<file path="config.mk">
export PLATFORM = ihp-sg13g2
export DESIGN_NAME = apb_master
export DESIGN_NICKNAME = d
export VERILOG_FILES = /design/src/rtl/apb_master.sv
export SDC_FILE = /design/constraint.sdc
export NUM_CORES = 1
export LEC_CHECK = 0
export BUFFER_PORTS_ARGS = -buffer_cell sg13g2_buf_2
export CAP_MARGIN = 30
export CORE_UTILIZATION = 50
export DETAILED_ROUTE_END_ITERATION = 8
export PLACE_DENSITY = 0.91
export SLEW_MARGIN = 20
export SYNTH_ARGS = -nofsm -noshare
export SYNTH_HDL_FRONTEND = slang
export SYNTH_SLANG_ARGS = --single-unit
</file>
<file path="constraint.sdc">
create_clock -name pclk -period 1.1 [get_ports pclk]
set_clock_uncertainty 0.05 [all_clocks]
set_input_delay 0.055 -clock pclk [delete_from_list [all_inputs] [get_ports pclk]]
set_output_delay 0.055 -clock pclk [all_outputs]
set_load 0.05 [all_outputs]
</file>
<file path="src/rtl/apb_master.sv">
// apb_master: APB3 requester turning valid/ready commands into SETUP/ACCESS bus transfers with a wait-state timeout
module apb_master #(
  parameter int DATA_WIDTH     = 32,
  parameter int ADDR_WIDTH     = 32,
  parameter int TIMEOUT_CYCLES = 16
) (
  input  logic                  pclk,
  input  logic                  presetn,
  input  logic                  req_valid,
  output logic                  req_ready,
  input  logic                  req_write,
  input  logic [ADDR_WIDTH-1:0] req_addr,
  input  logic [DATA_WIDTH-1:0] req_wdata,
  output logic                  rsp_valid,
  output logic [DATA_WIDTH-1:0] rsp_rdata,
  output logic                  rsp_err,
  output logic                  rsp_timeout,
  output logic                  psel,
  output logic                  penable,
  output logic                  pwrite,
  output logic [ADDR_WIDTH-1:0] paddr,
  output logic [DATA_WIDTH-1:0] pwdata,
  input  logic [DATA_WIDTH-1:0] prdata,
  input  logic                  pready,
  input  logic                  pslverr
);
  localparam int CW = TIMEOUT_CYCLES > 0 ? $clog2(TIMEOUT_CYCLES + 1) : 1;
  localparam logic [CW-1:0] TMAX = CW'(TIMEOUT_CYCLES > 0 ? TIMEOUT_CYCLES - 1 : 0);
  typedef enum logic [1:0] {IDLE, SETUP, ACCESS} state_t;
  state_t        state_q, state_d;
  logic [CW-1:0] cnt;
  logic          done, tmo;
  assign req_ready = state_q == IDLE;
  // next state plus completion/timeout decode for the current ACCESS edge
  always_comb begin
    state_d = state_q;
    done    = 1'b0;
    tmo     = 1'b0;
    case (state_q)
      IDLE:    state_d = req_valid ? SETUP : IDLE;
      SETUP:   state_d = ACCESS;
      ACCESS: begin
        done    = pready;
        tmo     = !pready && TIMEOUT_CYCLES > 0 && cnt == TMAX;
        state_d = (done || tmo) ? IDLE : ACCESS;
      end
      default: state_d = IDLE;
    endcase
  end
  // registered bus signals, wait counter and response; counter frozen when timeout is disabled so it never wraps
  always_ff @(posedge pclk) begin
    if (!presetn) begin
      state_q     <= IDLE;
      cnt         <= '0;
      psel        <= 1'b0;
      penable     <= 1'b0;
      pwrite      <= 1'b0;
      paddr       <= '0;
      pwdata      <= '0;
      rsp_valid   <= 1'b0;
      rsp_rdata   <= '0;
      rsp_err     <= 1'b0;
      rsp_timeout <= 1'b0;
    end else begin
      state_q   <= state_d;
      psel      <= state_d != IDLE;
      penable   <= state_d == ACCESS;
      cnt       <= state_q == SETUP ? '0 :
                   (state_q == ACCESS && !pready && TIMEOUT_CYCLES > 0) ? cnt + CW'(1) : cnt;
      rsp_valid <= done || tmo;
      if (state_q == IDLE && req_valid) begin
        pwrite <= req_write;
        paddr  <= req_addr;
        pwdata <= req_wdata;
      end
      if (done || tmo) begin
        rsp_rdata   <= (tmo || pwrite) ? '0 : prdata;
        rsp_err     <= tmo || pslverr;
        rsp_timeout <= tmo;
      end
    end
  end
endmodule

</file>
==> summary.md, run 1 <==
| Metric | Value |
|---|---|
| # clock sinks | `around 110` |
| Worst-Skew Late Latency | `between 0.3 and 0.4 ns` |
| Top Family by Delay on Critical Path | `buffers and inverters` |
| Pins over their fanout limit | `1` |
| Crit end category | `register` |
| Hold Slack | `0.213 ns` |
| RSZ-0062 raised after global routing | `yes` |
| Final nets | `between 1000 and 1500` |
| Final hold vios | `0` |
| # placed instances | `approximately 840` |
| Placed Area | `about 0.012 mm2` |
| WL/cell | `~33 um` |
| Starting Density | `51.2%` |
| Vias per inst | `between 6 and 7` |
| Sw frac | `about a fifth` |
| Rows | `34` |
| Critical Path Fanout Max | `8` |
| TritonCTS clock tree | `built` |
| Slowest-stage cell, CP | `dfrbpq_2` |
| Worst path max stage delay | `approximately 0.21 ns` |
| Pre-CTS setup slack | `-0.00879 ns` |
| IO Pins | `between 200 and 250` |
| Pin slew with the least headroom to its limit | `0.219 ns` |
| Placer Congestion | `around 0.59` |
| Final Cell Area | `about 0.014 mm2` |
| Failing checks | `max-fanout violations, negative setup slack` |
| Fin crit period | `between 1 and 1.5 ns` |
| Seq. cell area | `approximately 0.0053 mm2` |
| Die H | `166 um` |
| Internal power | `roughly 7.4 mW` |
| I/O Buffers | `about 200` |
| Gr ovfl total | `0` |
| Metal2 wire length | `around 16000 um` |
| Footprint of the multi-input gates | `roughly 0.0028 mm2` |
| Power per cell area | `between 600 and 700 mW/mm2` |
| Area Growth Syn to Fin | `65.4%` |
| Slew margin rel. | `roughly 91%` |
| Mapped cell area | `0.00862 mm2` |
| CP arrival | `1.37 ns` |
| Total of max-cap violations | `0` |
| Commonest non-fill, non-tap cell in the layout | `buf_2` |
| First-pass GRT wire length | `43100 um` |
| Crit start category | `register` |
| Final Max Tran Viols | `0` |
| Synthesized netlist cell count | `497` |
| Fin util | `84.7%` |
| Maximum number of pins on one net before global-route repair | `17` |
| Syn avg cell area | `~17 um2` |
| Vias in the first global route | `~5600` |
| Synth Register Bits | `between 100 and 150` |
| Drt first pass iters | `5` |
| Most frequent cells in the layout | `buf_2, tiehi, dfrbpq_1, dlygate4sd3_1, nand2_1` |
| Setup Viol. Count Final | `19` |
| Max VDD drop | `around 21 mV` |
| Synth warn | `1` |
| Clk pin slew, worst setup/hold paths | `0.04 ns` |
| TritonCTS buffer count | `17` |
| Post-DRT Antenna Nets | `0` |
| NetSw | `between 1.5 and 2 mW` |
| WL Metal3 | `between 10000 and 15000 um` |
| H-Tree Depth | `4` |
| Status | `complete, but fails checks` |
| Sequential share of power | `around 60%` |
| Via count | `~6000` |
| Sequential area share after synthesis | `~61%` |
| TNS Setup | `-0.706 ns` |
| Die Wd | `between 150 and 200 um` |
| Netlist cell types | `25` |
| CP cell instances | `buf_8 > nor2_2 > buf_1 > nand2_2 > buf_2 > buf_4 > nand2_1 > a21oi_1` |
| HP Class | `in2reg` |
| Clock power frac | `between 20% and 30%` |
| Power share of the combinational group | `16.1%` |
| Setup WS post-layout | `-0.138 ns` |
| Initial antenna violation count | `0` |
| Routed Wire Length | `32700 um` |
| Final period util | `113%` |
| FMAX | `807 MHz` |
| Worst setup path class | `reg2reg` |
| Tot GR Track Use | `between 10% and 20%` |
| Clk buf depth | `2` |
| DRC Markers | `0` |
| N_diodes | `0` |
| Most used DFF post-synth | `dfrbpq_1` |
| Die area | `between 0.02 and 0.03 mm2` |
| DR iter-0 viols | `a little under 600` |
| Tap cell count | `0` |
| Final Instance Count excl. Fillers | `just under 1000` |
| Pleak | `316 nW` |
| Floorplan Core Area | `0.0168 mm2` |
| Metal4 wire len | `approximately 4000 um` |
| FILL cells | `between 400 and 500` |
| Post-detail-place hpwl | `between 15000 and 20000 um` |
| Total power | `around 9.4 mW` |
| CP required | `between 1 and 1.5 ns` |
| Root Buffer | `buf_4` |
| Worst Path Buf+Inv | `4` |
| Share of cells above drive strength 1 | `around 30%` |
## worst register-to-register path, stage delays in order (launching register included)
cell and delay, ns:
dfrbpq_2 0.21, buf_8 0.08, nor2_2 0.04, buf_1 0.09, nand2_2 0.07, buf_2 0.12
buf_4 0.13, nand2_1 0.12, a21oi_1 0.18
## timing repair
| item | in CTS | in global routing |
|---|---|---|
| hold endpoints to repair | 100 | 0 |
| endpoints found under the setup margin | 8 | 90 |
| setup buffers | 4 | 15 |
| gates resized for setup | 12 | 57 |
| pin swaps | 8 | 36 |
| hold buffers | 101 | 0 |
## worst paths after layout
kind / start / to / slack [ns] / depth (start not counted)
setup / recovery: state_q[0] / paddr[1] / -0.14 / 8
setup reg to reg: state_q[0] / paddr[1] / -0.14 / 8
hold reg to reg: rsp_timeout / rsp_timeout / 0.24 / 2
hold / removal: prdata[9] / rsp_rdata[9] / 0.21 / 4
## power by group through the flow
stage | registers, mW | logic (mW) | clock network, mW
6_report | 5.61 | 1.52 | 2.28
5_1_grt | 5.61 | 1.58 | 2.45
4_1_cts | 5.59 | 1.27 | 2.22
3_5_place_dp | 5.65 | 1.01 | 0
3_3_place_gp | 5.64 | 0.990 | 0
2_1_floorplan | 5.91 | 0.328 | 0
## sequential cells by signal, summed over array words and instances, names as in the netlist
register,cells
pwdata,32
state_q,1
rsp_err,1
penable,1
paddr,32
pwrite,1
psel,1
rsp_valid,1
rsp_timeout,1
cnt,5
rsp_rdata,32
## routing by layer
layer,global-route usage (%),share of wire (%),vias up
Metal2,35.9,48,2884
Metal4,2.46,12,28
Metal5,0,0.38,-
Metal1,-,-,2594
Metal3,19.5,39,508
## synthesized netlist by cell type (2+ instances only)
cell / instances / area share, %
dfrbpq_1: 108 / 61
nand2_1: 105 / 8.8
a21oi_1: 72 / 7.6
nand3_1: 66 / 6.9
o21ai_1: 37 / 3.9
inv_1: 36 / 2.3
buf_1: 18 / 1.5
buf_2: 12 / 1.3
buf_8: 8 / 2.2
nor2_1: 6 / 0.50
nor2b_1: 5 / 0.53
nor3_1: 5 / 0.53
and2_1: 3 / 0.32
nand2b_1: 3 / 0.32
nor4_1: 2 / 0.25
xnor2_1: 2 / 0.34
## layout make-up
| cell class | instances | area share [%] |
|---|---|---|
| Tie cell | 108 | 5.49 |
| Clock buffer | 28 | 3.31 |
| Inverter | 36 | 1.37 |
| Multi-Input combinational cell | 314 | 19.7 |
| Sequential cell | 108 | 37.1 |
| Timing Repair Buffer | 391 | 32.9 |
| Clock inverter | 4 | 0.153 |
## cell families after synthesis
group,synth area share (%)
compound gates,11.6
other cells,0.0842
buf+inv,7.24
simple gates,19.4
flops,61.4
xor+xnor,0.337
Note: power is estimated with default switching activity, not from simulation.
==> inputs of run 2 (changes only) <==
- CORE_ASPECT_RATIO: unset -> 1.25
==> run 2 against run 1 <==
  * The flow still finishes with violations (max-fanout violations, negative setup slack)
  * Cell count is 0.30% lower
  * Register-to-register slack improved by 0.11 ns
  * Count of clock-buffer cells in the layout is the same
  * Maximum frequency grew 9.9%
  * Core utilization up 1.1 points
  * Setup slack improved by 0.11 ns
  * Sequential share of layout area decreased by 0.45 points
  * Total power grew 12%
  * Clock power is 55% higher
  * Non-clock buffer count fell by 3
  * Highest routed layer unchanged
==> summary.md, run 2 (same netlist as run 1, synthesis figures left out) <==
| Metric | Value |
|---|---|
| Tap cell count | `0` |
| DR iter-0 viols | `about 500` |
| Pleak | `slightly above 300 nW` |
| Area Growth Syn to Fin | `67.4%` |
| RSZ-0062 raised after global routing | `yes` |
| Worst setup path class | `reg2reg` |
| Starting Density | `approximately 51%` |
| Final hold vios | `0` |
| Largest registers | `paddr: 32 flops, pwdata: 32 flops, rsp_rdata: 32 flops` |
| Status | `complete, but fails checks` |
| Clk pin slew, worst setup/hold paths | `approximately 0.030 ns` |
| Failing checks | `max-fanout violations, negative setup slack` |
| Metal2 wire length | `roughly 16000 um` |
| TNS Setup | `-0.0985 ns` |
| Post-detail-place hpwl | `~17000 um` |
| Share of cells above drive strength 1 | `just under 30%` |
| Die Wd | `around 150 um` |
| Clk buf depth | `2` |
| Total of max-cap violations | `0` |
| FF-to-FF setup slack | `-0.03 ns` |
| Final Cell Area | `0.0144 mm2` |
| I/O Buffers | `roughly 200` |
| Setup WS post-layout | `-0.0268 ns` |
| Vias in the first global route | `approximately 5500` |
| FMAX | `between 800 and 900 MHz` |
| Via count | `roughly 5700` |
| HP Class | `in2reg` |
| Floorplan Core Area | `roughly 0.017 mm2` |
| Gr ovfl total | `0` |
| Final period util | `102%` |
| CP required | `approximately 1.2 ns` |
| Power per cell area | `roughly 730 mW/mm2` |
| Maximum number of pins on one net before global-route repair | `17` |
| First-pass GRT wire length | `around 43000 um` |
| Pin slew with the least headroom to its limit | `approximately 0.25 ns` |
| Post-DRT Antenna Nets | `0` |
| Routed Wire Length | `just over 30000 um` |
| Die area | `0.0277 mm2` |
| Final nets | `1075` |
| Final Max Tran Viols | `0` |
| Drt first pass iters | `4` |
| WL/cell | `~31 um` |
| Fin crit period | `~1.1 ns` |
| Max VDD drop | `13.2 mV` |
| Commonest non-fill, non-tap cell in the layout | `buf_2` |
| Metal4 wire len | `~2900 um` |
| N_diodes | `0` |
| Fin util | `85.8%` |
| Seq. cell area | `~0.0053 mm2` |
| H-Tree Depth | `4` |
| TritonCTS clock tree | `built` |
| DR top layer | `Metal5` |
| Root Buffer | `buf_8` |
| Placed Area | `between 0.01 and 0.015 mm2` |
| Critical Path Fanout Max | `6` |
| Setup Viol. Count Final | `5` |
| Crit end category | `register` |
| FILL cells | `~500` |
| Placer Congestion | `0.589` |
| Worst-Skew Late Latency | `0.29 ns` |
| TritonCTS buffer count | `17` |
| Crit start category | `register` |
| Reg2Reg Depth | `7` |
| Slew margin rel. | `about nine tenths` |
| Total power | `10.6 mW` |
| Hold depth | `4` |
| Die H | `~180 um` |
| Initial antenna violation count | `0` |
| Vias per inst | `just under 6` |
| Rows | `38` |
| WL Metal3 | `around 12000 um` |
| CP arrival | `1.25 ns` |
| Tot GR Track Use | `14.1%` |
| Pins over their fanout limit | `1` |
| Footprint of the multi-input gates | `about 0.0028 mm2` |
| Most frequent cells in the layout | `buf_2, tiehi, dfrbpq_1, dlygate4sd3_1, nand2_1` |
| DRC Markers | `0` |
| # clock sinks | `roughly 110` |
| IO Pins | `~210` |
| Pre-CTS setup slack | `between 0.005 and 0.006 ns` |
[run 2: cell count changes in the layout (fill, tap and decap cells not counted), sizes merged]
cell / previous run / this run
buf: 318 / 316
dlygate4sd3: 101 / 100
[run 2: metrics by stage]
step           hold slack (ns)  instances
3_5_place_dp             0.168        840
3_3_place_gp             0.165        840
6_report                0.0510        986
2_1_floorplan           0.0924        604
5_1_grt                 0.0802        986
4_1_cts                0.00933        973
[run 2: critical path, cell delays in order, from the launching register on]
cell and delay, ns:
dfrbpq_1 0.18, nand3_1 0.11, nor4_2 0.15, nand3b_1 0.11
buf_4 0.12, buf_16 0.09, buf_1 0.10, o21ai_1 0.09
[run 2: path summary, 6_finish.rpt]
kind | endpoint | from
max | rsp_rdata[14] | cnt[0]
min | rsp_err | pready
min reg2reg | paddr[30] | paddr[30]
max reg2reg | rsp_rdata[14] | cnt[0]
[run 2: per-layer routing]
layer | vias to the layer above | track usage (%)
Metal1 | 2600 | -
Metal2 | 2746 | 38.8
Metal5 | - | 0
Metal4 | 4 | 2.04
Metal3 | 365 | 18.5
[run 2: final cells by class]
class,count,share of cell area (%)
Sequential cell,108,36.7
Timing Repair Buffer,388,31.4
Multi-Input combinational cell,314,19.3
Clock buffer,28,5.74
Tie cell,108,5.43
Inverter,36,1.36
Clock inverter,4,0.151
[run 2: what timing repair did]
action | in CTS | in global routing
resized for setup | 17 | 59
hold endpoints to repair | 100 | 0
cloned | 0 | 0
setup endpoints to repair | 5 | 86
setup buffers | 1 | 13
hold buffers | 100 | 0
pin swaps | 1 | 6
[run 2: power by group]
group          internal (mW)  switching, mW
registers               5.54         0.0714
logic                  0.598          0.806
clock network           2.30           1.24
total                   8.43           2.12
==> inputs of run 3 (changes only) <==
- REMOVE_ABC_BUFFERS: unset -> 1
==> run 3 against run 2 <==
  * The run still ends with max-fanout violations, negative setup slack unresolved
  * Register-to-register slack worse by 0.02 ns
  * Count of clock-buffer cells in the layout is 11 lower
  * Worst hold slack better by 0.043 ns
  * Clock power is 5% lower
  * Total power is 0.69% lower
==> summary.md, run 3 (same netlist as run 1, synthesis figures left out) <==
| Metric | Value |
|---|---|
| Status | `complete, but fails checks` |
| Failing checks | `max-fanout violations, negative setup slack` |
| Internal power | `between 8 and 9 mW` |
| Final hold vios | `0` |
| RSZ-0062 raised after global routing | `yes` |
| Area Growth Syn to Fin | `68.1%` |
| Worst setup path class | `reg2reg` |
| Pleak | `between 300 and 400 nW` |
| Final period util | `105%` |
| Via count | `between 5000 and 6000` |
| First-pass GRT wire length | `roughly 42000 um` |
| Rows | `38` |
| Cell mode on critical path | `buf_8` |
| Setup WS post-layout | `-0.0507 ns` |
| Placed Area | `about 0.011 mm2` |
| WL/cell | `between 30 and 40 um` |
| # clock sinks | `between 100 and 150` |
| Post-DRT Antenna Nets | `0` |
| Starting Density | `between 50 and 60%` |
| Slew margin rel. | `between 90% and 100%` |
| Largest registers | `paddr: 32 flops, pwdata: 32 flops, rsp_rdata: 32 flops` |
| IO Pins | `between 200 and 250` |
| H-Tree Depth | `4` |
| Clk pin slew, worst setup/hold paths | `0.03 ns` |
| I/O Buffers | `roughly 200` |
| Tot GR Track Use | `between 10 and 15%` |
| Critical Path Fanout Max | `8` |
| Sw frac | `20.0%` |
| Most frequent cells in the layout | `buf_2, tiehi, dfrbpq_1, dlygate4sd3_1, nand2_1` |
| Crit end category | `register` |
| Pin slew with the least headroom to its limit | `0.197 ns` |
| Total power | `between 10 and 15 mW` |
| Vias per inst | `between 5 and 6` |
| Fin util | `between 80 and 90%` |
| CP cell instances | `buf_8 > nor2_2 > buf_8 > buf_8 > buf_8 > nand3_1 > a21oi_2` |
| Commonest non-fill, non-tap cell in the layout | `buf_2` |
| CP required | `1.21 ns` |
| NetSw | `approximately 2.1 mW` |
| N_diodes | `0` |
| Gr ovfl total | `0` |
| Floorplan Core Area | `about 0.017 mm2` |
| Tap cell count | `0` |
| CP arrival | `~1.3 ns` |
| Placer Congestion | `~0.59` |
| Crit start category | `register` |
| Clk buf depth | `2` |
| TNS Setup | `-0.247 ns` |
| Power per cell area | `roughly 720 mW/mm2` |
| Share of cells above drive strength 1 | `slightly below 30%` |
| Pre-CTS setup slack | `-0.261 ns` |
| Routed Wire Length | `about 32000 um` |
| TritonCTS clock tree | `built` |
| Clock power frac | `around 32%` |
| Worst path max stage delay | `about 0.20 ns` |
| Pins over their fanout limit | `1` |
| Die H | `182 um` |
| Drt first pass iters | `4` |
| Worst-Skew Late Latency | `~0.3 ns` |
| Die Wd | `between 150 and 200 um` |
| FMAX | `between 800 and 900 MHz` |
| TritonCTS buffer count | `17` |
| Slowest-stage cell, CP | `dfrbpq_2` |
| Root Buffer | `buf_8` |
| Final Cell Area | `about 0.014 mm2` |
| Sequential share of power | `53.6%` |
| Power share of the combinational group | `between 10% and 20%` |
| Final nets | `roughly 1100` |
| Fin crit period | `approximately 1.2 ns` |
| Total of max-cap violations | `0` |
| Final Max Tran Viols | `0` |
| DR iter-0 viols | `560` |
| Vias in the first global route | `5456` |
| Die area | `0.0277 mm2` |
| Initial antenna violation count | `0` |
| Setup Viol. Count Final | `15` |
| DRC Markers | `0` |
| HP Class | `in2reg` |
| Max VDD drop | `about 25 mV` |
| Maximum number of pins on one net before global-route repair | `17` |
| Post-detail-place hpwl | `~17000 um` |
[run 3: final cells by class]
class	instances	area, um2
multi-input cells	314	2790
fillers	477	2320
inverters	36	196
clock inverters	4	21.8
clock buffers	17	749
repair buffers	391	4670
flip-flops and latches	108	5290
tie cells	108	784
[run 3: worst paths after layout]
check,from,end,slack (ns),cells after the start
setup / recovery,state_q[0],pwdata[21],-0.05,7
hold / removal,req_valid,pwdata[5],0.09,4
setup reg to reg,state_q[0],pwdata[21],-0.05,7
hold reg to reg,paddr[31],paddr[31],0.25,2
[run 3: timing repair]
| item | CTS | global route |
|---|---|---|
| hold buffers | 100 | 0 |
| pin swaps | 2 | 24 |
| gates resized for setup | 17 | 65 |
| setup buffers | 3 | 15 |
| setup endpoints to repair | 54 | 82 |
| hold endpoints to repair | 100 | 0 |
[run 3: routing by layer]
metal | global-route usage [%] | vias up | wire length, um
Metal2 | 37.3 | 2769 | 16300
Metal3 | 19.1 | 413 | 12500
Metal4 | 1.68 | 2 | 3620
Metal5 | 0 | - | 30
Metal1 | - | 2593 | -
[run 3: through the flow]
| stage | hold WS [ns] | instances |
|---|---|---|
| after detailed placement | 0.171 | 841 |
| after global routing | 0.107 | 978 |
| after floorplan | 0.0924 | 566 |
| after global placement | 0.167 | 837 |
| after CTS | 0.0456 | 964 |
| final | 0.0938 | 978 |
[run 3: power groups by stage]
stage	Combinational, mW	Clock, mW	Sequential (mW)
global placement	0.960	0	5.64
global route	1.56	3.52	5.62
detailed placement	0.983	0	5.64
CTS	1.23	3.33	5.60
finish	1.49	3.38	5.61
floorplan	0.259	0	5.91
[run 3: worst max-delay path, delay by kind of cell (launching register included)]
family | cells | cell delay, ns
buffers and inverters | 4 | 0.37
AND/OR/NAND/NOR | 2 | 0.27
flip-flops | 1 | 0.20
AO/OA/AOI/OAI | 1 | 0.13
